Note: the PDK is modified. The flow below ran on ASAP7 with modified .lib files, in which the cells' delays, pin capacitances and power were randomly rescaled. The results are therefore not those of the original ASAP7. The other PDK files (.lef, .gds, wire RC) are unchanged.

<file path="config.mk">
export PLATFORM = asap7
export DESIGN_NAME = btn_gesture_decoder
export DESIGN_NICKNAME = d
export VERILOG_FILES = /design/src/rtl/btn_gesture_decoder.sv
export SDC_FILE = /design/constraint.sdc
export NUM_CORES = 1
export LEC_CHECK = 0
export ABC_AREA = 0
export ABC_CLOCK_PERIOD_IN_PS = 185
export BUFFER_PORTS_ARGS = -buffer_cell BUFx2_ASAP7_75t_R
export CAP_MARGIN = 20
export CORE_ASPECT_RATIO = 0.9
export CORE_MARGIN = 1.5
export CORE_UTILIZATION = 60
export CORNER = TC
export DETAILED_ROUTE_END_ITERATION = 16
export PLACE_DENSITY = 0.8
export SYNTH_ARGS = -nofsm -noshare
export SYNTH_HDL_FRONTEND = slang
export SYNTH_SLANG_ARGS = --single-unit
export TC_NLDM_LIB_FILES = /design/modified/asap7sc7p5t_AO_RVT_TT_nldm_211120.lib /design/modified/asap7sc7p5t_INVBUF_RVT_TT_nldm_220122.lib /design/modified/asap7sc7p5t_OA_RVT_TT_nldm_211120.lib /design/modified/asap7sc7p5t_SIMPLE_RVT_TT_nldm_211120.lib /design/modified/asap7sc7p5t_SEQ_RVT_TT_nldm_220123.lib
export TNS_END_PERCENT = 5
</file>
<file path="constraint.sdc">
# times in ps, capacitances in fF
create_clock -name clk -period 185 [get_ports clk]
set_input_delay 18.5 -clock clk [delete_from_list [all_inputs] [get_ports clk]]
set_output_delay 18.5 -clock clk [all_outputs]
set_load 2 [all_outputs]
</file>
<file path="src/rtl/btn_gesture_decoder.sv">
// rtl/btn_gesture_decoder.sv - push-button debouncer and gesture decoder
//
// Turns a raw, bouncy, asynchronous push-button into a clean debounced level
// and one-cycle gesture events.
//
// Ports:
//   clk           system clock
//   rst           synchronous reset, active high
//   btn           raw button input, asynchronous, active high
//   pressed       debounced button level
//   short_press   one-cycle pulse: single click, GAP_CYCLES after release
//   double_press  one-cycle pulse: second click released within the gap
//   long_press    one-cycle pulse: first press held LONG_CYCLES
//   repeat_press  one-cycle pulse every REPEAT_CYCLES while a long press is held
//
// All event outputs are registered and mutually exclusive.

module btn_gesture_decoder #(
  parameter int DEBOUNCE_CYCLES = 16,
  parameter int LONG_CYCLES     = 1000,
  parameter int GAP_CYCLES      = 250,
  parameter int REPEAT_CYCLES   = 100
) (
  input  logic clk,
  input  logic rst,
  input  logic btn,
  output logic pressed,
  output logic short_press,
  output logic double_press,
  output logic long_press,
  output logic repeat_press
);

  localparam int DB_W   = $clog2(DEBOUNCE_CYCLES) + 1;
  localparam int HOLD_W = $clog2(LONG_CYCLES) + 1;
  localparam int GAP_W  = $clog2(GAP_CYCLES) + 1;
  localparam int REP_W  = $clog2(REPEAT_CYCLES) + 1;

  localparam logic [DB_W-1:0]   DB_LAST   = DB_W'(DEBOUNCE_CYCLES - 1);
  localparam logic [HOLD_W-1:0] HOLD_LAST = HOLD_W'(LONG_CYCLES - 1);
  localparam logic [GAP_W-1:0]  GAP_LAST  = GAP_W'(GAP_CYCLES - 1);
  localparam logic [REP_W-1:0]  REP_LAST  = REP_W'(REPEAT_CYCLES - 1);

  typedef enum logic [2:0] {
    S_IDLE,
    S_PRESS1,
    S_WAIT2,
    S_PRESS2,
    S_HOLD
  } state_t;

  // ---------------------------------------------------------------------
  // Two-flop synchronizer
  // ---------------------------------------------------------------------
  logic btn_meta;
  logic btn_sync;

  always_ff @(posedge clk) begin
    if (rst) begin
      btn_meta <= 1'b0;
      btn_sync <= 1'b0;
    end else begin
      btn_meta <= btn;
      btn_sync <= btn_meta;
    end
  end

  // ---------------------------------------------------------------------
  // Debounce: the synced level must disagree with `pressed` for
  // DEBOUNCE_CYCLES consecutive cycles before `pressed` follows it.
  // Any agreement in between restarts the count, so short glitches vanish.
  // ---------------------------------------------------------------------
  logic [DB_W-1:0] db_cnt;

  always_ff @(posedge clk) begin
    if (rst) begin
      db_cnt  <= '0;
      pressed <= 1'b0;
    end else if (btn_sync != pressed) begin
      if (db_cnt >= DB_LAST) begin
        pressed <= btn_sync;
        db_cnt  <= '0;
      end else begin
        db_cnt <= db_cnt + 1'b1;
      end
    end else begin
      db_cnt <= '0;
    end
  end

  // ---------------------------------------------------------------------
  // Gesture FSM, driven only by the debounced level.
  //
  // hold_cnt counts debounced-high cycles of the first press, including the
  // IDLE cycle that observed the rise, so long_press lands LONG_CYCLES after
  // `pressed` rose. gap_cnt likewise counts low cycles since the release,
  // starting with the PRESS1 cycle that observed the fall. rep_cnt counts
  // cycles since the last long/repeat pulse. Each counter only increments
  // while below its terminal value, so none of them can wrap.
  // ---------------------------------------------------------------------
  state_t             state;
  state_t             state_nxt;
  logic [HOLD_W-1:0]  hold_cnt;
  logic [HOLD_W-1:0]  hold_nxt;
  logic [GAP_W-1:0]   gap_cnt;
  logic [GAP_W-1:0]   gap_nxt;
  logic [REP_W-1:0]   rep_cnt;
  logic [REP_W-1:0]   rep_nxt;
  logic               short_nxt;
  logic               double_nxt;
  logic               long_nxt;
  logic               repeat_nxt;

  always_ff @(posedge clk) begin
    if (rst) begin
      state        <= S_IDLE;
      hold_cnt     <= '0;
      gap_cnt      <= '0;
      rep_cnt      <= '0;
      short_press  <= 1'b0;
      double_press <= 1'b0;
      long_press   <= 1'b0;
      repeat_press <= 1'b0;
    end else begin
      state        <= state_nxt;
      hold_cnt     <= hold_nxt;
      gap_cnt      <= gap_nxt;
      rep_cnt      <= rep_nxt;
      short_press  <= short_nxt;
      double_press <= double_nxt;
      long_press   <= long_nxt;
      repeat_press <= repeat_nxt;
    end
  end

  always_comb begin
    state_nxt  = state;
    hold_nxt   = hold_cnt;
    gap_nxt    = gap_cnt;
    rep_nxt    = rep_cnt;
    short_nxt  = 1'b0;
    double_nxt = 1'b0;
    long_nxt   = 1'b0;
    repeat_nxt = 1'b0;

    case (state)
      S_IDLE: begin
        if (pressed) begin
          state_nxt = S_PRESS1;
          hold_nxt  = HOLD_W'(1);
        end
      end

      S_PRESS1: begin
        if (!pressed) begin
          state_nxt = S_WAIT2;
          gap_nxt   = GAP_W'(1);
        end else if (hold_cnt >= HOLD_LAST) begin
          long_nxt  = 1'b1;
          state_nxt = S_HOLD;
          rep_nxt   = '0;
        end else begin
          hold_nxt = hold_cnt + 1'b1;
        end
      end

      S_WAIT2: begin
        // A rise seen while the gap is still open beats an expiry due on
        // the same edge; once the gap has expired we have already left.
        if (pressed) begin
          state_nxt = S_PRESS2;
        end else if (gap_cnt >= GAP_LAST) begin
          short_nxt = 1'b1;
          state_nxt = S_IDLE;
        end else begin
          gap_nxt = gap_cnt + 1'b1;
        end
      end

      S_PRESS2: begin
        if (!pressed) begin
          double_nxt = 1'b1;
          state_nxt  = S_IDLE;
        end
      end

      S_HOLD: begin
        // Release wins over a repeat due on the same edge.
        if (!pressed) begin
          state_nxt = S_IDLE;
        end else if (rep_cnt >= REP_LAST) begin
          repeat_nxt = 1'b1;
          rep_nxt    = '0;
        end else begin
          rep_nxt = rep_cnt + 1'b1;
        end
      end

      default: begin
        state_nxt = S_IDLE;
      end
    endcase
  end

endmodule

</file>
<file path="asap7_excerpts/config.mk">
# Some lines of asap7/config.mk
# A value set with ?= is a default, which the design's own settings replace.
export DONT_USE_CELLS          = *x1p*_ASAP7* *xp*_ASAP7*
export DONT_USE_CELLS          += SDF* ICG*
export IO_PLACER_H             ?= M4
export IO_PLACER_V             ?= M5
export PLACE_DENSITY ?= 0.60
export MIN_ROUTING_LAYER       ?= M2
export MIN_CLK_ROUTING_LAYER   ?= M4
export MAX_ROUTING_LAYER       ?= M7
</file>
<file path="asap7_excerpts/tech.lef">
# Some lines of asap7/lef/asap7_tech_1x_201209.lef
LAYER M2
  TYPE ROUTING ;
  DIRECTION HORIZONTAL ;
  WIDTH 0.018 ;
  PITCH 0.045 0.036 ;
END M2
LAYER M3
  TYPE ROUTING ;
  DIRECTION VERTICAL ;
  PITCH 0.036 ;
  WIDTH 0.018 ;
END M3
LAYER M4
  TYPE ROUTING ;
  DIRECTION HORIZONTAL ;
  PITCH 0.048 ;
  WIDTH 0.024 ;
END M4
LAYER M5
  TYPE ROUTING ;
  DIRECTION VERTICAL ;
  PITCH 0.048 ;
  WIDTH 0.024 ;
END M5
LAYER M6
  TYPE ROUTING ;
  DIRECTION HORIZONTAL ;
  PITCH 0.064 ;
  WIDTH 0.032 ;
END M6
LAYER M7
  TYPE ROUTING ;
  DIRECTION VERTICAL ;
  PITCH 0.064 ;
  WIDTH 0.032 ;
  TYPE ROUTING ;
  DIRECTION VERTICAL ;
END M7
# Some lines of asap7/lef/asap7sc7p5t_28_R_1x_220121a.lef
SITE asap7sc7p5t
  CLASS CORE ;
  SIZE 0.054 BY 0.270 ;
END asap7sc7p5t
</file>
<file path="asap7_excerpts/setRC.tcl">
# Some lines of asap7/setRC.tcl
# Resistance in kohm and capacitance in fF, per um of wire. Final timing uses extracted values instead.
set_layer_rc -layer M2 -resistance 4.62311E-02 -capacitance 1.84542E-01
set_layer_rc -layer M3 -resistance 3.63251E-02 -capacitance 1.53955E-01
set_layer_rc -layer M4 -resistance 2.03083E-02 -capacitance 1.89434E-01
set_layer_rc -layer M5 -resistance 1.93005E-02 -capacitance 1.71593E-01
set_layer_rc -layer M6 -resistance 1.18619E-02 -capacitance 1.76146E-01
set_layer_rc -layer M7 -resistance 1.25311E-02 -capacitance 1.47030E-01
set_wire_rc -signal -resistance 3.23151E-02 -capacitance 1.73323E-01
set_wire_rc -clock -resistance 5.13971E-02 -capacitance 1.44549E-01
</file>
<file path="asap7_excerpts/modified/cells.lib">
/* modified .lib: these are not the original PDK's values */
/* An excerpt, not the whole library; the values are the modified ones that the flow read. Cells:
   for some kinds of gate, the type with the most instances after synthesis of run 1. It also covers
   part of the worst setup path after layout of run 1. Some of that path's arcs have their delay
   table, with only the index points near the path's slews and loads. Further tables are examples,
   with their first few index points only. Units and nominal conditions, the same in each file, are
   given once. Everything else is left out. */
/* /design/modified/asap7sc7p5t_AO_RVT_TT_nldm_211120.lib (modified) */
library (asap7sc7p5t_AO_RVT_TT_nldm_211120) {
  delay_model : table_lookup;
  capacitive_load_unit (1,ff);
  leakage_power_unit : "1pW";
  time_unit : "1ps";
  voltage_unit : "1V";
  input_threshold_pct_fall : 50;
  input_threshold_pct_rise : 50;
  nom_voltage : 0.7;
  output_threshold_pct_fall : 50;
  output_threshold_pct_rise : 50;
  slew_lower_threshold_pct_fall : 10;
  slew_lower_threshold_pct_rise : 10;
  slew_upper_threshold_pct_fall : 90;
  slew_upper_threshold_pct_rise : 90;
  lu_table_template (delay_template_7x7_x1) {
    variable_1 : input_net_transition;
    variable_2 : total_output_net_capacitance;
  }
  power_lut_template (power_template_7x7_x1) {
    variable_1 : input_transition_time;
    variable_2 : total_output_net_capacitance;
  }
  cell (AOI21x1_ASAP7_75t_R) {
    area : 0.11664;
    leakage_power () {
      value : 86.3321;
    }
    pin (Y) {
      direction : output;
      function : "(!A1 * !B) + (!A2 * !B)";
      timing () {
        related_pin : "A2";
        timing_sense : negative_unate;
        timing_type : combinational;
        cell_rise (delay_template_7x7_x1) {
          index_1 ("5, 10, 20");
          index_2 ("0.36, 0.72");
          values ( \
            "4.40813, 5.1267", \
            "5.1025, 5.81235", \
            "6.23455, 7.05815" \
          );
        }
      }
      internal_power () {
        related_pin : "B";
        when : "(!A1 * !A2)";
        rise_power (power_template_7x7_x1) {
          index_1 ("5, 10");
          index_2 ("0.36, 0.72");
          values ( \
            "0.220682, 0.224115", \
            "0.215683, 0.219954" \
          );
        }
      }
    }
    pin (A1) {
      direction : input;
      capacitance : 0.923392;
      rise_capacitance : 0.912029;
      fall_capacitance : 0.923392;
    }
    pin (A2) {
      direction : input;
      capacitance : 0.79953;
      rise_capacitance : 0.79953;
      fall_capacitance : 0.798846;
    }
    pin (B) {
      direction : input;
      capacitance : 0.941527;
      rise_capacitance : 0.941527;
      fall_capacitance : 0.939892;
    }
  }
}
/* /design/modified/asap7sc7p5t_INVBUF_RVT_TT_nldm_220122.lib (modified) */
library (asap7sc7p5t_INVBUF_RVT_TT_nldm_211120) {
  lu_table_template (delay_template_7x7_x1) {
    variable_1 : input_net_transition;
    variable_2 : total_output_net_capacitance;
  }
  cell (BUFx2_ASAP7_75t_R) {
    area : 0.0729;
    leakage_power () {
      value : 115.962;
    }
    pin (Y) {
      direction : output;
      function : "A";
    }
    pin (A) {
      direction : input;
      capacitance : 0.470166;
      rise_capacitance : 0.470166;
      fall_capacitance : 0.470122;
    }
  }
  cell (BUFx6f_ASAP7_75t_R) {
    area : 0.1458;
    pin (Y) {
      direction : output;
      function : "A";
      timing () {
        related_pin : "A";
        timing_sense : positive_unate;
        timing_type : combinational;
        cell_fall (delay_template_7x7_x1) {
          index_1 ("20, 40");
          index_2 ("2.88, 5.76");
          values ( \
            "16.5831, 18.3135", \
            "21.2735, 23.0898" \
          );
        }
      }
    }
    pin (A) {
      direction : input;
      capacitance : 1.05853;
      rise_capacitance : 1.05749;
      fall_capacitance : 1.05853;
    }
  }
  cell (INVx1_ASAP7_75t_R) {
    area : 0.04374;
    leakage_power () {
      value : 27.6258;
    }
    pin (Y) {
      direction : output;
      function : "!A";
      timing () {
        related_pin : "A";
        timing_sense : negative_unate;
        timing_type : combinational;
        cell_rise (delay_template_7x7_x1) {
          index_1 ("5, 10");
          index_2 ("0.72, 1.44, 2.88");
          values ( \
            "4.55872, 6.49523, 10.2798", \
            "5.74158, 7.66649, 11.4265" \
          );
        }
      }
    }
    pin (A) {
      direction : input;
      capacitance : 0.51454;
      rise_capacitance : 0.51454;
      fall_capacitance : 0.514307;
    }
  }
}
/* /design/modified/asap7sc7p5t_OA_RVT_TT_nldm_211120.lib (modified) */
library (asap7sc7p5t_OA_RVT_TT_nldm_211120) {
  lu_table_template (delay_template_7x7_x1) {
    variable_1 : input_net_transition;
    variable_2 : total_output_net_capacitance;
  }
  cell (OA21x2_ASAP7_75t_R) {
    area : 0.10206;
    leakage_power () {
      value : 156.483;
    }
    pin (Y) {
      direction : output;
      function : "(A1 * B) + (A2 * B)";
      timing () {
        related_pin : "A2";
        timing_sense : positive_unate;
        timing_type : combinational;
        cell_fall (delay_template_7x7_x1) {
          index_1 ("10, 20");
          index_2 ("5.76, 11.52");
          values ( \
            "17.1516, 22.2075", \
            "18.7336, 23.7812" \
          );
        }
      }
    }
    pin (A1) {
      direction : input;
      capacitance : 0.604606;
      rise_capacitance : 0.596388;
      fall_capacitance : 0.604606;
    }
    pin (A2) {
      direction : input;
      capacitance : 0.637531;
      rise_capacitance : 0.636477;
      fall_capacitance : 0.637531;
    }
    pin (B) {
      direction : input;
      capacitance : 0.624193;
      rise_capacitance : 0.624193;
      fall_capacitance : 0.615971;
    }
  }
}
/* /design/modified/asap7sc7p5t_SIMPLE_RVT_TT_nldm_211120.lib (modified) */
library (asap7sc7p5t_SIMPLE_RVT_TT_nldm_211120) {
  lu_table_template (delay_template_7x7_x1) {
    variable_1 : input_net_transition;
    variable_2 : total_output_net_capacitance;
  }
  power_lut_template (power_template_7x7_x1) {
    variable_1 : input_transition_time;
    variable_2 : total_output_net_capacitance;
  }
  cell (AND3x1_ASAP7_75t_R) {
    area : 0.08748;
    leakage_power () {
      value : 76.5776;
    }
    pin (Y) {
      direction : output;
      function : "(A * B * C)";
      timing () {
        related_pin : "A";
        timing_sense : positive_unate;
        timing_type : combinational;
        cell_rise (delay_template_7x7_x1) {
          index_1 ("5, 10, 20");
          index_2 ("0.72, 1.44");
          values ( \
            "12.0468, 14.1271", \
            "12.7595, 14.8658", \
            "14.3358, 16.3816" \
          );
        }
      }
    }
    pin (A) {
      direction : input;
      capacitance : 0.583857;
      rise_capacitance : 0.583211;
      fall_capacitance : 0.583857;
    }
    pin (B) {
      direction : input;
      capacitance : 0.547485;
      rise_capacitance : 0.547485;
      fall_capacitance : 0.53569;
    }
    pin (C) {
      direction : input;
      capacitance : 0.546767;
      rise_capacitance : 0.546767;
      fall_capacitance : 0.533884;
    }
  }
  cell (NAND2x1_ASAP7_75t_R) {
    area : 0.08748;
    leakage_power () {
      value : 43.793;
    }
    pin (Y) {
      direction : output;
      function : "(!A) + (!B)";
      timing () {
        related_pin : "A";
        timing_sense : negative_unate;
        timing_type : combinational;
        cell_rise (delay_template_7x7_x1) {
          index_1 ("5, 10, 20");
          index_2 ("0.72, 1.44, 2.88");
          values ( \
            "6.01872, 7.73795, 11.0912", \
            "7.01365, 8.78932, 12.1314", \
            "9.13541, 10.8776, 14.2611" \
          );
        }
      }
    }
    pin (A) {
      direction : input;
      capacitance : 0.92087;
      rise_capacitance : 0.92087;
      fall_capacitance : 0.887193;
    }
    pin (B) {
      direction : input;
      capacitance : 0.921008;
      rise_capacitance : 0.919624;
      fall_capacitance : 0.921008;
    }
  }
  cell (NOR2x1_ASAP7_75t_R) {
    area : 0.08748;
    leakage_power () {
      value : 59.9058;
    }
    pin (Y) {
      direction : output;
      function : "(!A * !B)";
      timing () {
        related_pin : "A";
        timing_sense : negative_unate;
        timing_type : combinational;
        cell_rise (delay_template_7x7_x1) {
          index_1 ("5, 10");
          index_2 ("0.72, 1.44");
          values ( \
            "5.31779, 6.92535", \
            "6.17932, 7.79957" \
          );
        }
      }
    }
    pin (A) {
      direction : input;
      capacitance : 1.04141;
      rise_capacitance : 1.00229;
      fall_capacitance : 1.04141;
    }
    pin (B) {
      direction : input;
      capacitance : 1.05787;
      rise_capacitance : 1.05787;
      fall_capacitance : 1.0553;
    }
  }
  cell (OR3x1_ASAP7_75t_R) {
    area : 0.08748;
    leakage_power () {
      value : 82.9807;
    }
    pin (Y) {
      direction : output;
      function : "(A) + (B) + (C)";
      internal_power () {
        related_pin : "C";
        rise_power (power_template_7x7_x1) {
          index_1 ("5, 10, 20");
          index_2 ("0.72, 1.44");
          values ( \
            "0.0676189, 0.070448", \
            "0.0651258, 0.0679023", \
            "0.0625308, 0.0647018" \
          );
        }
      }
    }
    pin (A) {
      direction : input;
      capacitance : 0.532358;
      rise_capacitance : 0.532358;
      fall_capacitance : 0.530471;
    }
    pin (B) {
      direction : input;
      capacitance : 0.497756;
      rise_capacitance : 0.487569;
      fall_capacitance : 0.497756;
    }
    pin (C) {
      direction : input;
      capacitance : 0.498013;
      rise_capacitance : 0.486876;
      fall_capacitance : 0.498013;
    }
  }
  cell (OR5x1_ASAP7_75t_R) {
    area : 0.11664;
    pin (Y) {
      direction : output;
      function : "(A) + (B) + (C) + (D) + (E)";
      timing () {
        related_pin : "E";
        timing_sense : positive_unate;
        timing_type : combinational;
        cell_fall (delay_template_7x7_x1) {
          index_1 ("5, 10, 20, 40");
          index_2 ("0.72, 1.44, 2.88, 5.76, 11.52");
          values ( \
            "24.9855, 27.4922, 31.4764, 38.0024, 49.2881", \
            "25.5916, 28.0781, 32.0853, 38.609, 49.8907", \
            "26.6281, 29.1175, 33.1214, 39.6441, 50.9363", \
            "28.405, 30.9019, 34.9001, 41.4219, 52.7098" \
          );
        }
      }
    }
    pin (A) {
      direction : input;
      capacitance : 0.464995;
      rise_capacitance : 0.464995;
      fall_capacitance : 0.463767;
    }
    pin (B) {
      direction : input;
      capacitance : 0.4227;
      rise_capacitance : 0.41234;
      fall_capacitance : 0.4227;
    }
    pin (C) {
      direction : input;
      capacitance : 0.421205;
      rise_capacitance : 0.410548;
      fall_capacitance : 0.421205;
    }
    pin (D) {
      direction : input;
      capacitance : 0.421772;
      rise_capacitance : 0.411337;
      fall_capacitance : 0.421772;
    }
    pin (E) {
      direction : input;
      capacitance : 0.45535;
      rise_capacitance : 0.444158;
      fall_capacitance : 0.45535;
    }
  }
  cell (TIELOx1_ASAP7_75t_R) {
    area : 0.04374;
    leakage_power () {
      value : 0.910575;
    }
    pin (L) {
      direction : output;
      function : "0";
    }
  }
  cell (XNOR2x2_ASAP7_75t_R) {
    area : 0.16038;
    leakage_power () {
      value : 99.3455;
    }
    pin (Y) {
      direction : output;
      function : "(A * B) + (!A * !B)";
      timing () {
        related_pin : "A";
        timing_sense : positive_unate;
        timing_type : combinational;
        when : "B";
        cell_rise (delay_template_7x7_x1) {
          index_1 ("5, 10");
          index_2 ("1.44, 2.88");
          values ( \
            "12.5127, 14.6244", \
            "13.1724, 15.2839" \
          );
        }
      }
    }
    pin (A) {
      direction : input;
      capacitance : 0.719765;
      rise_capacitance : 0.716611;
      fall_capacitance : 0.719765;
    }
    pin (B) {
      direction : input;
      capacitance : 0.695858;
      rise_capacitance : 0.695858;
      fall_capacitance : 0.61847;
    }
  }
}
/* /design/modified/asap7sc7p5t_SEQ_RVT_TT_nldm_220123.lib (modified) */
library (asap7sc7p5t_SEQ_RVT_TT_nldm_220123) {
  lu_table_template (delay_template_7x7) {
    variable_1 : input_net_transition;
    variable_2 : total_output_net_capacitance;
  }
  power_lut_template (passive_power_template_7x1) {
    variable_1 : input_transition_time;
  }
  cell (DFFHQNx1_ASAP7_75t_R) {
    area : 0.2916;
    leakage_power () {
      value : 137.842;
    }
    pin (QN) {
      direction : output;
      function : "IQN";
    }
    pin (CLK) {
      direction : input;
      capacitance : 0.498473;
      rise_capacitance : 0.49819;
      fall_capacitance : 0.498473;
      internal_power () {
        when : "(!D * !QN)";
        fall_power (passive_power_template_7x1) {
          index_1 ("5, 10");
          values ( \
            "0.430378, 0.427804" \
          );
        }
      }
    }
    pin (D) {
      direction : input;
      capacitance : 0.586763;
      rise_capacitance : 0.586763;
      fall_capacitance : 0.583491;
    }
    ff (IQN,IQNN) {
      clocked_on : "CLK";
      next_state : "!D";
    }
  }
  cell (DFFHQNx2_ASAP7_75t_R) {
    area : 0.30618;
    pin (QN) {
      direction : output;
      function : "IQN";
      timing () {
        related_pin : "CLK";
        timing_sense : non_unate;
        timing_type : rising_edge;
        cell_fall (delay_template_7x7) {
          index_1 ("10, 20, 40");
          index_2 ("1.44, 2.88");
          values ( \
            "54.0138, 59.5616", \
            "57.0586, 62.6077", \
            "62.2708, 67.8138" \
          );
        }
      }
    }
    pin (CLK) {
      direction : input;
      capacitance : 0.498602;
      rise_capacitance : 0.498602;
      fall_capacitance : 0.498242;
    }
    pin (D) {
      direction : input;
      capacitance : 0.58698;
      rise_capacitance : 0.58698;
      fall_capacitance : 0.583668;
    }
    ff (IQN,IQNN) {
      clocked_on : "CLK";
      next_state : "!D";
    }
  }
}
</file>
The following results are with the modified .lib, not the original.
# [Cells and area after synthesis of run 1, for the excerpt's cell types]
[synth_cell_usage] cell_type="DFFHQNx1" count=42 total_area_um2=12.247
[synth_cell_usage] cell_type="INVx1" count=23 total_area_um2=1.006
[synth_cell_usage] cell_type="OR3x1" count=15 total_area_um2=1.312
[synth_cell_usage] cell_type="AND3x1" count=13 total_area_um2=1.137
[synth_cell_usage] cell_type="AOI21x1" count=11 total_area_um2=1.283
[synth_cell_usage] cell_type="OA21x2" count=9 total_area_um2=0.919
[synth_cell_usage] cell_type="NOR2x1" count=8 total_area_um2=0.700
[synth_cell_usage] cell_type="NAND2x1" count=7 total_area_um2=0.612
[synth_cell_usage] cell_type="BUFx2" count=6 total_area_um2=0.437
[synth_cell_usage] cell_type="BUFx6f" count=4 total_area_um2=0.583
[synth_cell_usage] cell_type="OR5x1" count=4 total_area_um2=0.467
[synth_cell_usage] cell_type="XNOR2x2" count=2 total_area_um2=0.321
[synth_cell_usage] cell_type="TIELOx1" count=1 total_area_um2=0.044
[synth_cell_usage] cell_type="types not in the excerpt (28)" count=89 total_area_um2=11.474
[synth_cell_usage] cell_type="all cells" count=234 total_area_um2=32.543

# [Slew, load and delay along the final worst setup path of run 1]
# Extracted parasitics: loads include the wires, and delays are computed at the effective capacitance, not at the whole load.
[layout_launch] kind="register to register" launch_clock_arrival_ps=39.3
[layout_arcs] cell_type="DFFHQNx2" arc="CLK -> QN" edges="rise -> fall" wire_delay_in_ps=0.0 input_slew_ps=28.3 fanout=2 load_cap_fF=2.22 cell_delay_ps=62.2 t_out_ps=101.5
[layout_arcs] cell_type="BUFx6f" arc="A -> Y" edges="fall -> fall" wire_delay_in_ps=0.1 input_slew_ps=25.0 fanout=6 load_cap_fF=3.86 cell_delay_ps=18.3 t_out_ps=119.9
[layout_arcs] cell_type="OR5x1" arc="E -> Y" edges="fall -> fall" wire_delay_in_ps=0.3 input_slew_ps=7.6 fanout=4 load_cap_fF=3.12 cell_delay_ps=32.2 t_out_ps=152.5
[layout_arcs] cell_type="OA21x2" arc="A2 -> Y" edges="fall -> fall" wire_delay_in_ps=0.3 input_slew_ps=18.9 fanout=9 load_cap_fF=6.72 cell_delay_ps=19.1 t_out_ps=171.8
[layout_arcs] cell_type="OR5x1" arc="E -> Y" edges="fall -> fall" wire_delay_in_ps=0.8 input_slew_ps=15.4 fanout=1 load_cap_fF=0.98 cell_delay_ps=27.0 t_out_ps=199.6
[layout_arcs] cell_type="AOI21x1" arc="A2 -> Y" edges="fall -> rise" wire_delay_in_ps=0.1 input_slew_ps=9.9 fanout=1 load_cap_fF=0.64 cell_delay_ps=5.6 t_out_ps=205.3
[layout_path_end] t_arrival_ps=205.4 required_ps=216.7 path_slack_ps=11.3

The following results are with the modified .lib, not the original.
==> results of run 1 <==
## power groups by stage
stage	combinational, mW	clock, mW	sequential [mW]
floorplan	0.0332	0	0.214
global placement	0.0337	0	0.215
detailed placement	0.0340	0	0.215
CTS	0.0357	0.116	0.206
global route	0.0396	0.124	0.205
finish	0.0377	0.115	0.205
## worst paths after layout
kind / slack [ps] / end / start
min: 8 / btn_meta$_SDFF_PP0_ / btn
max reg2reg: 11 / hold_cnt[9]$_SDFFE_PP0P_ / pressed$_SDFFE_PP0P_
max: 11 / hold_cnt[9]$_SDFFE_PP0P_ / pressed$_SDFFE_PP0P_
min reg2reg: 40 / btn_sync$_SDFF_PP0_ / btn_meta$_SDFF_PP0_
## stage by stage
stage	worst slack, ps	std cells	hold slack (ps)	area [um^2]
floorplan	15.2	234	17.9	32.5
global placement	20.4	290	30.1	34.1
detailed placement	17.4	290	30.6	34.1
CTS	1.01	303	6.27	35.0
global route	7.57	305	4.69	35.3
finish	11.3	305	7.67	35.3
## routing by layer
| metal | share of wire | global-route usage | wire, um |
|---|---|---|---|
| M7 | 0 | 0 | 0 |
| M6 | 0 | 0 | 0 |
| M5 | 0.012 | 0.0129 | 6 |
| M4 | 0.081 | 0.0211 | 39 |
| M3 | 0.46 | 0.112 | 224 |
| M2 | 0.44 | 0.145 | 214 |
## synthesized netlist by cell type (2+ instances only)
cell and number:
AOI211x1_ASAP7_75t_R 5, OA211x2_ASAP7_75t_R 5, XOR2x2_ASAP7_75t_R 2, AND3x2_ASAP7_75t_R 3
NAND2x1_ASAP7_75t_R 7, BUFx2_ASAP7_75t_R 6, OR4x1_ASAP7_75t_R 5, BUFx6f_ASAP7_75t_R 4
AO31x2_ASAP7_75t_R 5, NOR2x1_ASAP7_75t_R 8, OA21x2_ASAP7_75t_R 9, OR2x2_ASAP7_75t_R 4
AO21x1_ASAP7_75t_R 10, AND2x2_ASAP7_75t_R 11, AOI21x1_ASAP7_75t_R 11, OR3x1_ASAP7_75t_R 15
AND3x1_ASAP7_75t_R 13, OAI21x1_ASAP7_75t_R 8, XNOR2x2_ASAP7_75t_R 2, DFFHQNx1_ASAP7_75t_R 42
NOR3x1_ASAP7_75t_R 4, OR5x1_ASAP7_75t_R 4, OA31x2_ASAP7_75t_R 3, INVx1_ASAP7_75t_R 23
AND5x1_ASAP7_75t_R 3, AND4x2_ASAP7_75t_R 4, AND4x1_ASAP7_75t_R 3, BUFx4f_ASAP7_75t_R 2
## area by class of cell
cell class                 instances  area [um^2]
sequential                        42         12.3
tap                               50         1.46
inverter                          26         1.55
tie                                1       0.0437
clock buffer                       5        0.365
timing repair buffer              27         2.30
fill                             272         16.9
clock inverter                     3        0.175
multi-input combinational        151         17.1
## kinds of logic after synthesis
group,count (synthesis)
AO/OA/AOI/OAI,62
buffers and inverters,40
other,1
AND/OR/NAND/NOR,85
XOR/XNOR,4
flip-flops,42
## sequential cells by signal (all words and copies together), names as in the netlist
register,flops
db_cnt,5
short_press,1
state,3
repeat_press,1
btn_meta,1
long_press,1
gap_cnt,9
btn_sync,1
rep_cnt,7
double_press,1
pressed,1
hold_cnt,11
## what timing repair did
action,in CTS,in global routing
hold buffers,5,0
gates resized for setup,0,1
endpoints found under the setup margin,0,1
setup buffers,0,2
endpoints found under the hold margin,9,0
## critical path: stages, from the launching register on
cell                  delay, ps
DFFHQNx2_ASAP7_75t_R         62
BUFx6f_ASAP7_75t_R           18
OR5x1_ASAP7_75t_R            32
OA21x2_ASAP7_75t_R           19
OR5x1_ASAP7_75t_R            27
AOI21x1_ASAP7_75t_R           6
==> PnR_summary.wiki, run 1 <==
{| class="wikitable"
! Metric !! Value
|-
| Avg Inst Size Synth || 0.139 um^2
|-
| Tightest slew margin relative to the limit || 0.838
|-
| Largest cells by area after synthesis || DFFHQNx1_ASAP7_75t_R (38%), OR3x1_ASAP7_75t_R (4.0%), AOI21x1_ASAP7_75t_R (3.9%)
|-
| Core region area || ~52 um^2
|-
| Critical Path Sink Type || flop
|-
| Row count || 25
|-
| Final critical delay including setup and external delays || between 150 and 200 ps
|-
| Switching Fraction || 0.309
|-
| Standby leakage power || 22.7 nW
|-
| Setup total negative slack || 0 ps
|-
| Num CTS Buffers || 5
|-
| Yosys warning count || 1
|-
| Ant. Diodes || 0
|-
| TritonCTS clock tree || done
|-
| Final routed wirelength across all metal layers || 484 um
|-
| Clock share of power || 0.321
|-
| Final setup violation count || 0
|-
| Share of final-layout standard cells stronger than drive strength 1 || 0.341
|-
| FMAX || 5760 MHz
|-
| Residual overflow from global routing || 0
|-
| Routability-driven placement congestion ratio || 0.559
|-
| Clock-pin slew on the worst setup and hold paths || 30 ps
|-
| Total routing resource utilization after global routing || 0.0599
|-
| Net count of the finished layout || 257
|-
| Buffer depth of the longest clock path || 2
|-
| Comb pwr share || 0.105
|-
| Top library cells by usage in the layout, fill and taps aside || DFFHQNx1_ASAP7_75t_R (41), INVx1_ASAP7_75t_R (24), BUFx2_ASAP7_75t_R (17), OR3x1_ASAP7_75t_R (15)
|-
| DRC marker count from the first detailed-route iteration || 72
|-
| Critical-path maximum fanout || 9
|-
| Largest area contributor in the netlist || DFFHQNx1_ASAP7_75t_R
|-
| Effective utilization at floorplan || 0.624
|-
| Die Ht || 9.99 um
|-
| Die area || 107 um^2
|-
| Summed instance area of the synthesized netlist || 32.5 um^2
|-
| Wire length of the first global-routing pass || 856 um
|-
| Power density over the cells || around 10000 nW/um^2
|-
| Power dissipated by switching net loads || 0.111 mW
|-
| Worst-Skew Late Latency || 41 ps
|-
| Number of vias in the routed layout || ~2200
|-
| Width of the die || 10.8 um
|-
| PnR Total Power || 0.358 mW
|-
| Seq cells post-synth || 42
|-
| Critical path required time || 217 ps
|-
| Area share of the leading cell type in the synthesized netlist || 0.376
|-
| Fraction of the yosys area taken by sequential cells || 0.376
|-
| Critical path type || flop to flop
|-
| Slew at the pin closest to its max-slew limit || 51.8 ps
|-
| H-tree Lvls || 2
|-
| Primary flip-flop cell chosen by synthesis mapping || DFFHQNx1_ASAP7_75t_R
|-
| CP startpoint kind || flop
|-
| Count of cell types in the netlist || 41
|-
| Antenna viol nets, final || 0
|-
| RSZ-0062 raised after global routing || false
|-
| Root Driver || BUFx2_ASAP7_75t_R
|-
| Total clock sinks || 42
|-
| Max-slew violation count || 0
|-
| Worst clock skew on the final layout || around 4.4 ps
|-
| Worst Path Arrival || ~200 ps
|-
| I/O pin cnt || 8
|-
| Vias in the first global route || approximately 2000
|-
| Avg Vias per Cell || 7.08
|-
| Instance count of the mapped netlist || 234
|-
| Max-cap check violation count || 0
|-
| Fin. Hold Viols || 0
|-
| Final core utilization || 0.676
|-
| Area growth from synthesis to layout || 8.33%
|-
| Logic depth of the worst register-to-register path || 5
|-
| Estimated wirelength of the detail-placed design || 357 um
|-
| Worst hold stages || 4
|-
| Syn_nets || ~240
|-
| Synthesized-area fraction occupied by ao, oa, aoi and oai cells || 0.251
|-
| IR drop worst, VDD || 2790 uV
|-
| Power share of the sequential group || 0.573
|-
| Simple-Gate Fraction of Synth Area || 0.254
|-
| Number of optimization iterations in the first detailed-route pass || 2
|-
| Pin count of the biggest net entering global routing || 16
|-
| Total internal power || 0.247 mW
|-
| Min-delay worst type || input port to flop
|-
| Period utilisation layout || 0.939
|-
| Post-route DRC violation count || 0
|-
| Routed len/inst || 1.59 um
|-
| Fraction of the mapped netlist area in adder cells || 0
|-
| Number of buffers inserted by port buffering || 7
|-
| Share of flip-flops with an asynchronous set or reset || 0
|-
| Xor/xnor share of the synthesized area || 0.0197
|-
| Most common cell after layout, fill and taps aside || DFFHQNx1_ASAP7_75t_R
|-
| Largest family of logic cells by synthesized area || simple AND/OR/NAND/NOR gates
|-
| Result of the run || completed
|}
Power figures use the tool's default switching activity.
==> run 2, diff against run 1 <==
--- a/config.mk
+++ b/config.mk
@@ -14,7 +14,7 @@
 export CORE_UTILIZATION = 60
 export CORNER = TC
 export DETAILED_ROUTE_END_ITERATION = 16
-export PLACE_DENSITY = 0.8
+export PLACE_DENSITY_LB_ADDON = 0.05
 export SYNTH_ARGS = -nofsm -noshare
 export SYNTH_HDL_FRONTEND = slang
 export SYNTH_SLANG_ARGS = --single-unit
The following results are with the modified .lib, not the original.
==> run 2 against run 1 <==
Compared with the run above:
- combinational power about the same
- maximum frequency shrank 3.9%
- routed wire length rose by 4.8%
- count of clock-buffer cells in the layout stayed put
- critical endpoint unchanged
- clock power is 8% higher
- global-route usage rose by 0.17 points
- via count shrank 2.7%
==> PnR_summary.wiki, run 2 (synthesis gave the netlist of run 1 again) <==
{| class="wikitable"
! Metric !! Value
|-
| TritonCTS clock tree || done
|-
| DRC marker count from the first detailed-route iteration || 46 (-36%)
|-
| Width of the die || 10.8 um (unchanged)
|-
| Die area || 107 um^2 (unchanged)
|-
| Final setup violation count || 0 (unchanged)
|-
| Estimated wirelength of the detail-placed design || 379 um (+6.3%)
|-
| Total routing resource utilization after global routing || 0.0615 (+0.00165)
|-
| Vias in the first global route || 1995 (+0.40%)
|-
| Share of final-layout standard cells stronger than drive strength 1 || 0.345 (+0.00392)
|-
| Root Driver || BUFx2_ASAP7_75t_R
|-
| PnR Total Power || 0.367 mW (+2.5%)
|-
| Start point of the worst min-delay path || btn
|-
| Post-route DRC violation count || 0 (unchanged)
|-
| Worst-Skew Late Latency || 42 ps (about the same)
|-
| Register containing the most flip-flops in the final layout || hold_cnt
|-
| Final critical delay including setup and external delays || 181 ps (+7.02 ps)
|-
| Min-delay worst type || input port to flop
|-
| I/O pin cnt || 8 (unchanged)
|-
| Number of vias in the routed layout || 2101 (-2.7%)
|-
| Area growth from synthesis to layout || 8.33% (unchanged)
|-
| Die Ht || 9.99 um (unchanged)
|-
| Critical-path maximum fanout || 9 (unchanged)
|-
| Largest register FFs || 11 (unchanged)
|-
| M4 wire len || 31 um (-21%)
|-
| Number of optimization iterations in the first detailed-route pass || 2 (unchanged)
|-
| Num CTS Buffers || 5 (unchanged)
|-
| Count of filler cells inserted in the layout || 270 (-0.74%)
|-
| RSZ-0062 raised after global routing || false
|-
| H-tree Lvls || 2 (unchanged)
|-
| Avg Vias per Cell || 6.89 (-2.7%)
|-
| FMAX || 5530 MHz (-3.9%)
|-
| Worst clock skew on the final layout || 4.18 ps (-0.182 ps)
|-
| CP startpoint kind || flop
|-
| WL M2 || 220 um (+2.8%)
|-
| Result of the run || completed
|-
| Buffer depth of the longest clock path || 2 (unchanged)
|-
| Most common cell after layout, fill and taps aside || DFFHQNx1_ASAP7_75t_R
|-
| Pin count of the biggest net entering global routing || 15 (-1)
|-
| Routed len/inst || 1.66 um (+4.8%)
|-
| Setup total negative slack || 0 ps (unchanged)
|-
| Period utilisation layout || 0.977 (+0.0379)
|-
| Routability-driven placement congestion ratio || 0.549 (-1.8%)
|-
| Top library cells by usage in the layout, fill and taps aside || DFFHQNx1_ASAP7_75t_R (41), INVx1_ASAP7_75t_R (23), BUFx2_ASAP7_75t_R (17), OR3x1_ASAP7_75t_R (15), BUFx3_ASAP7_75t_R (14)
|-
| Worst setup path startpoint || pressed$_SDFFE_PP0P_
|-
| Ant. Diodes || 0 (unchanged)
|-
| Total clock sinks || 42 (unchanged)
|-
| Critical path type || flop to flop
|-
| Largest registers || hold_cnt x11, gap_cnt x9, rep_cnt x7
|-
| Wire length of the first global-routing pass || 868 um (+1.4%)
|-
| Critical Path Sink Type || flop
|-
| IR drop worst, VDD || 2750 uV (-1.4%)
|-
| Effective utilization at floorplan || 0.624 (unchanged)
|-
| Worst Path Arrival || 213 ps (+8 ps)
|-
| Slew at the pin closest to its max-slew limit || 54.0 ps (+2.27 ps)
|-
| Max-cap check violation count || 0 (unchanged)
|-
| Final routed wirelength across all metal layers || 507 um (+4.8%)
|-
| Tightest slew margin relative to the limit || 0.831 (-0.00709)
|-
| Max-slew violation count || 0 (unchanged)
|-
| Number of buffers inserted by port buffering || 7 (unchanged)
|-
| Antenna viol nets, final || 0 (unchanged)
|-
| Row count || 25 (unchanged)
|-
| DP Worst Slack || 14.5 ps (-2.89 ps)
|-
| Standby leakage power || 22.5 nW (-0.91%)
|-
| Power density over the cells || 10400 nW/um^2 (+2.5%)
|-
| Fin. Hold Viols || 0 (unchanged)
|-
| Core region area || 52.1 um^2 (unchanged)
|-
| Net count of the finished layout || 257 (unchanged)
|-
| Final Worst Setup Slack || 4.27 ps (-7.02 ps)
|-
| Critical path required time || 217 ps (about the same)
|-
| Residual overflow from global routing || 0 (unchanged)
|-
| Wire length on M3 || 248 um (+11%)
|-
| Source of the worst register-to-register timing path || pressed$_SDFFE_PP0P_
|-
| Clock-pin slew on the worst setup and hold paths || 32 ps (+2 ps)
|}
## run 2: path summary, 6_finish.rpt
| path | cells past startpoint | endpoint | slack [ps] |
|---|---|---|---|
| setup / recovery | 5 | hold_cnt[9]$_SDFFE_PP0P_ | 4 |
| hold / removal | 4 | btn_meta$_SDFF_PP0_ | 5 |
| setup reg to reg | 5 | hold_cnt[9]$_SDFFE_PP0P_ | 4 |
| hold reg to reg | 1 | btn_sync$_SDFF_PP0_ | 39 |
## run 2: report_power, final
part	internal [mW]	switching (mW)
registers	0.203	0.00293
clock network	0.0312	0.0926
logic	0.0154	0.0224
## run 2: cell type report
| type | instances | area (um^2) | area share |
|---|---|---|---|
| multi-input cells | 151 | 17.1 | 0.485 |
| flip-flops and latches | 42 | 12.3 | 0.348 |
| repair buffers | 27 | 2.25 | 0.0637 |
| inverters | 26 | 1.55 | 0.0438 |
| well taps | 50 | 1.46 | 0.0414 |
| clock buffers | 5 | 0.365 | 0.0103 |
| clock inverters | 3 | 0.233 | 0.00662 |
| tie cells | 1 | 0.0437 | 0.00124 |
## run 2: timing repair
item                                    CTS  global route
endpoints found under the setup margin    1             1
endpoints found under the hold margin    14             0
hold buffers                              5             0
setup buffers                             0             2
resized for setup                         1             0
pin swaps                                 0             1
## run 2: worst max-delay path, stage by stage (launching register included)
cell	delay [ps]
DFFHQNx2_ASAP7_75t_R	68
BUFx3_ASAP7_75t_R	21
OR5x1_ASAP7_75t_R	29
OA21x2_ASAP7_75t_R	19
OR5x1_ASAP7_75t_R	27
AOI21x1_ASAP7_75t_R	6
## run 2: metal layers
layer | share of wire | vias up | GRT usage
M1 | - | 869 | -
M2 | 0.43 | 1136 | 0.149
M3 | 0.49 | 89 | 0.117
M4 | 0.061 | 7 | 0.0196
M5 | 0.014 | 0 | 0.0133
M6 | 0 | 0 | 0
M7 | 0 | - | 0
## run 2: per-stage QoR
stage          std cells  utilization  area [um^2]  hold WS [ps]
6_report             305        0.676         35.3          4.86
5_1_grt              305        0.676         35.3          1.18
4_1_cts              303        0.673         35.1          3.63
3_5_place_dp         290        0.654         34.1          30.5
3_3_place_gp         290        0.654         34.1          30.3
2_1_floorplan        234            -         32.5          17.9
==> run 3, diff against run 2 <==
--- a/config.mk
+++ b/config.mk
@@ -5,7 +5,7 @@
 export SDC_FILE = /design/constraint.sdc
 export NUM_CORES = 1
 export LEC_CHECK = 0
-export ABC_AREA = 0
+export ABC_AREA = 1
 export ABC_CLOCK_PERIOD_IN_PS = 185
 export BUFFER_PORTS_ARGS = -buffer_cell BUFx2_ASAP7_75t_R
 export CAP_MARGIN = 20
The following results are with the modified .lib, not the original.
==> run 3 against run 2 <==
Compared with the run above:
- synthesized area increased by 5.5%
- flip-flop and latch count unchanged
- combinational power increased to 4.9 times the previous value
- synthesized cell count rose by 14%
- largest power group unchanged
- final area is 4.6% higher
- routed wire length is 8.3% lower
- sequential share of layout area decreased by 1.6 points
- die area is 3.9% higher
- final cell count rose by 10%
==> PnR_summary.wiki, run 3 <==
{| class="wikitable"
! Metric !! Value
|-
| Buffer depth of the longest clock path || 2 (unchanged)
|-
| Power density over the cells || 14900 nW/um^2 (+43%)
|-
| Row count || 26 (+4.0%)
|-
| Max-cap check violation count || 0 (unchanged)
|-
| Die area || 112 um^2 (+3.9%)
|-
| Critical-path maximum fanout || 10 (+1)
|-
| Min-delay worst type || input port to flop
|-
| Total internal power || 0.314 mW (+26%)
|-
| RSZ-0062 raised after global routing || false
|-
| Routability-driven placement congestion ratio || 0.525 (-4.4%)
|-
| Largest registers || hold_cnt x11, gap_cnt x9, rep_cnt x7
|-
| Number of optimization iterations in the first detailed-route pass || 2 (unchanged)
|-
| Slew at the pin closest to its max-slew limit || 54.7 ps (+0.698 ps)
|-
| Share of final-layout standard cells stronger than drive strength 1 || 0.243 (-0.102)
|-
| Critical Path Sink Type || flop
|-
| Area growth from synthesis to layout || 7.48%
|-
| Comb pwr share || 0.337 (+0.234)
|-
| Avg Inst Size Synth || 0.129 um^2 (-7.2%)
|-
| Library cell with the highest instance count after synthesis || DFFHQNx1_ASAP7_75t_R
|-
| Total clock sinks || 42 (unchanged)
|-
| M4 wire len || 20 um (-35%)
|-
| Syn_nets || 269 (+14%)
|-
| Crit path to || gap_cnt[0]$_SDFFE_PP0P_
|-
| Area of all placed cells without fillers || 36.9 um^2 (+4.6%)
|-
| Logic depth of the worst register-to-register path || 7 (+2)
|-
| Routed len/inst || 1.38 um (-17%)
|-
| Effective utilization at floorplan || 0.616 (-0.00845)
|-
| Area share of the leading cell type in the synthesized netlist || 0.357 (-0.0195)
|-
| I/O pin cnt || 8 (unchanged)
|-
| Antenna viol nets, final || 0 (unchanged)
|-
| Endpoint of the worst-slack reg-to-reg timing path || gap_cnt[0]$_SDFFE_PP0P_
|-
| Critical path required time || 217 ps (about the same)
|-
| R2R setup slack || 15 ps (+11 ps)
|-
| Estimated wirelength of the detail-placed design || 358 um (-5.7%)
|-
| Num CTS Buffers || 5 (unchanged)
|-
| Vias in the first global route || 1903 (-4.6%)
|-
| Instance count of the mapped netlist || 266 (+14%)
|-
| Root Driver || BUFx2_ASAP7_75t_R
|-
| IR drop worst, VDD || 4010 uV (+46%)
|-
| Final hold slack || 5.17 ps (+0.318 ps)
|-
| Share of flip-flops with an asynchronous set or reset || 0 (unchanged)
|-
| WL M2 || 216 um (-1.8%)
|-
| Yosys warning count || 1 (unchanged)
|-
| Worst Path Arrival || 201 ps (-12 ps)
|-
| Top library cells by usage in the layout, fill and taps aside || DFFHQNx1_ASAP7_75t_R (42), INVx1_ASAP7_75t_R (36), AOI21x1_ASAP7_75t_R (33), NAND2x1_ASAP7_75t_R (28), NOR2x1_ASAP7_75t_R (21)
|-
| Leading cell types by count after synthesis || DFFHQNx1_ASAP7_75t_R (42), INVx1_ASAP7_75t_R (36), AOI21x1_ASAP7_75t_R (33), NAND2x1_ASAP7_75t_R (28), NOR2x1_ASAP7_75t_R (21)
|-
| Series of cell instances along the critical path || INVx2 > AND3x4 > NAND2x2 > OAI21x1 > INVx5 > AO21x2 > NOR2x2
|-
| Worst clock skew on the final layout || 4.21 ps (+0.0297 ps)
|-
| Pin count of the biggest net entering global routing || 14 (-1)
|-
| Summed instance area of the synthesized netlist || 34.3 um^2 (+5.5%)
|-
| Ant. Diodes || 0 (unchanged)
|-
| Die Ht || 10.2 um (+1.9%)
|-
| Worst-Skew Late Latency || 42 ps (about the same)
|-
| Clock share of power || 0.226 (-0.111)
|-
| CP startpoint kind || flop
|-
| Setup total negative slack || 0 ps (unchanged)
|-
| Post-route DRC violation count || 0 (unchanged)
|-
| Largest register FFs || 11 (unchanged)
|-
| Critical path type || flop to flop
|-
| Worst setup path startpoint || state[1]$_SDFFE_PP0P_
|-
| Most common cell after layout, fill and taps aside || DFFHQNx1_ASAP7_75t_R
|-
| Clock-pin slew on the worst setup and hold paths || 33 ps (about the same)
|-
| CP max-delay cell || DFFHQNx1_ASAP7_75t_R
|-
| TritonCTS clock tree || done
|-
| Wire length on M3 || 220 um (-11%)
|-
| Fraction of the yosys area taken by sequential cells || 0.357 (-0.0195)
|-
| Core region area || 55.7 um^2 (+6.9%)
|-
| Max-slew violation count || 0 (unchanged)
|-
| Final setup violation count || 0 (unchanged)
|-
| Final critical delay including setup and external delays || 170 ps (-11.0 ps)
|-
| H-tree Lvls || 2 (unchanged)
|-
| Power dissipated by switching net loads || 0.236 mW (+100%)
|-
| Avg Vias per Cell || 6.20 (-10%)
|-
| Period utilisation layout || 0.917 (-0.0597)
|-
| PnR Total Power || 0.549 mW (+50%)
|-
| Number of buffers inserted by port buffering || 7 (unchanged)
|-
| Largest cells by area after synthesis || DFFHQNx1_ASAP7_75t_R (36%), AOI21x1_ASAP7_75t_R (11%), NAND2x1_ASAP7_75t_R (7.1%)
|-
| Result of the run || completed
|-
| Standby leakage power || 20.0 nW (-11%)
|-
| Source of the worst register-to-register timing path || state[1]$_SDFFE_PP0P_
|-
| Number of vias in the routed layout || 2082 (-0.90%)
|-
| Width of the die || 11.0 um (+2.0%)
|-
| Seq cells post-synth || 42 (unchanged)
|-
| Count of cell types in the netlist || 33 (-20%)
|-
| Primary flip-flop cell chosen by synthesis mapping || DFFHQNx1_ASAP7_75t_R
|-
| Net count of the finished layout || 286 (+11%)
|-
| Tightest slew margin relative to the limit || 0.829 (-0.00218)
|-
| DRC marker count from the first detailed-route iteration || 28 (-39%)
|-
| Final routed wirelength across all metal layers || 465 um (-8.3%)
|-
| Residual overflow from global routing || 0 (unchanged)
|-
| FMAX || 5890 MHz (+6.5%)
|-
| Register containing the most flip-flops in the final layout || hold_cnt
|-
| Power share of the sequential group || 0.437 (-0.123)
|-
| Switching Fraction || 0.429 (+0.108)
|-
| Largest area contributor in the netlist || DFFHQNx1_ASAP7_75t_R
|-
| Fin. Hold Viols || 0 (unchanged)
|-
| Wire length of the first global-routing pass || 813 um (-6.3%)
|-
| Crit path largest cell delay || 68 ps (about the same)
|-
| Area post-placement || 35.9 um^2 (+5.3%)
|-
| Total routing resource utilization after global routing || 0.0553 (-0.00627)
|}
==> run 3: cell types whose count changed after synthesis, moves of 5 or more <==
cell	delta
NOR2x2_ASAP7_75t_R	+5
NOR2x1_ASAP7_75t_R	+13
NAND3x1_ASAP7_75t_R	+13
AND2x2_ASAP7_75t_R	-6
AO31x2_ASAP7_75t_R	-5
XOR2x2_ASAP7_75t_R	+5
AOI21x1_ASAP7_75t_R	+22
OR3x1_ASAP7_75t_R	-13
INVx1_ASAP7_75t_R	+13
NAND2x1_ASAP7_75t_R	+21
==> run 3: cells by family (layout without fill, tap and decap cells) <==
group / count (synthesis) / count (layout) / synth area share
flops: 42 / 42 / 0.357
other cells: 1 / 1 / 0.00127
compound gates: 65 / 65 / 0.207
xor+xnor: 7 / 7 / 0.0327
buf+inv: 50 / 68 / 0.0862
simple gates: 101 / 101 / 0.316
==> run 3: worst min path at each step <==
stage               from                  end  slack [ps]  cells after the start
floorplan            btn  btn_meta$_SDFF_PP0_          18                      1
global placement     btn  btn_meta$_SDFF_PP0_          31                      2
detailed placement   btn  btn_meta$_SDFF_PP0_          31                      2
CTS                  btn  btn_meta$_SDFF_PP0_           4                      4
global route         btn  btn_meta$_SDFF_PP0_           1                      4
finish               btn  btn_meta$_SDFF_PP0_           5                      4
==> run 3: layer usage <==
metal,vias up,part of all wire,track usage
M1,883,-,-
M2,1140,0.46,0.135
M3,47,0.47,0.103
M4,12,0.043,0.0164
M5,0,0.015,0.0145
M6,0,0,0
M7,-,0,0
==> run 3: power groups by stage <==
stage | clock network [mW] | registers, mW | logic, mW
6_report | 0.124 | 0.240 | 0.185
3_3_place_gp | 0 | 0.249 | 0.185
4_1_cts | 0.126 | 0.240 | 0.188
2_1_floorplan | 0 | 0.248 | 0.172
3_5_place_dp | 0 | 0.249 | 0.185
5_1_grt | 0.134 | 0.241 | 0.197
==> run 3: worst max-delay path: cells and delay by family (launching register included) <==
| kind | cells | cell delay [ps] |
|---|---|---|
| flip-flops | 1 | 68 |
| buffers and inverters | 2 | 23 |
| AO/OA/AOI/OAI | 2 | 39 |
| AND/OR/NAND/NOR | 3 | 26 |
==> run 3: area by class of cell <==
type                    instances  area (um^2)
clock buffers                   5        0.365
clock inverters                 3        0.233
fillers                       301         18.8
inverters                      44         2.19
multi-input cells             173         19.1
flip-flops and latches         42         12.2
well taps                      52         1.52
tie cells                       1       0.0437
repair buffers                 16         1.22
==> run 3: stage by stage <==
step	setup slack, ps	util	instances
3_5_place_dp	18.8	0.645	323
3_3_place_gp	23.4	0.645	323
4_1_cts	16.1	0.662	336
5_1_grt	8.20	0.662	336
6_report	15.3	0.662	336
2_1_floorplan	32.6	-	266
==> run 3: what timing repair did <==
action / in CTS / in global routing
setup buffers: 0 / 0
gates resized for setup: 0 / 0
hold buffers: 5 / 0
endpoints found under the hold margin: 9 / 0
endpoints found under the setup margin: 0 / 0
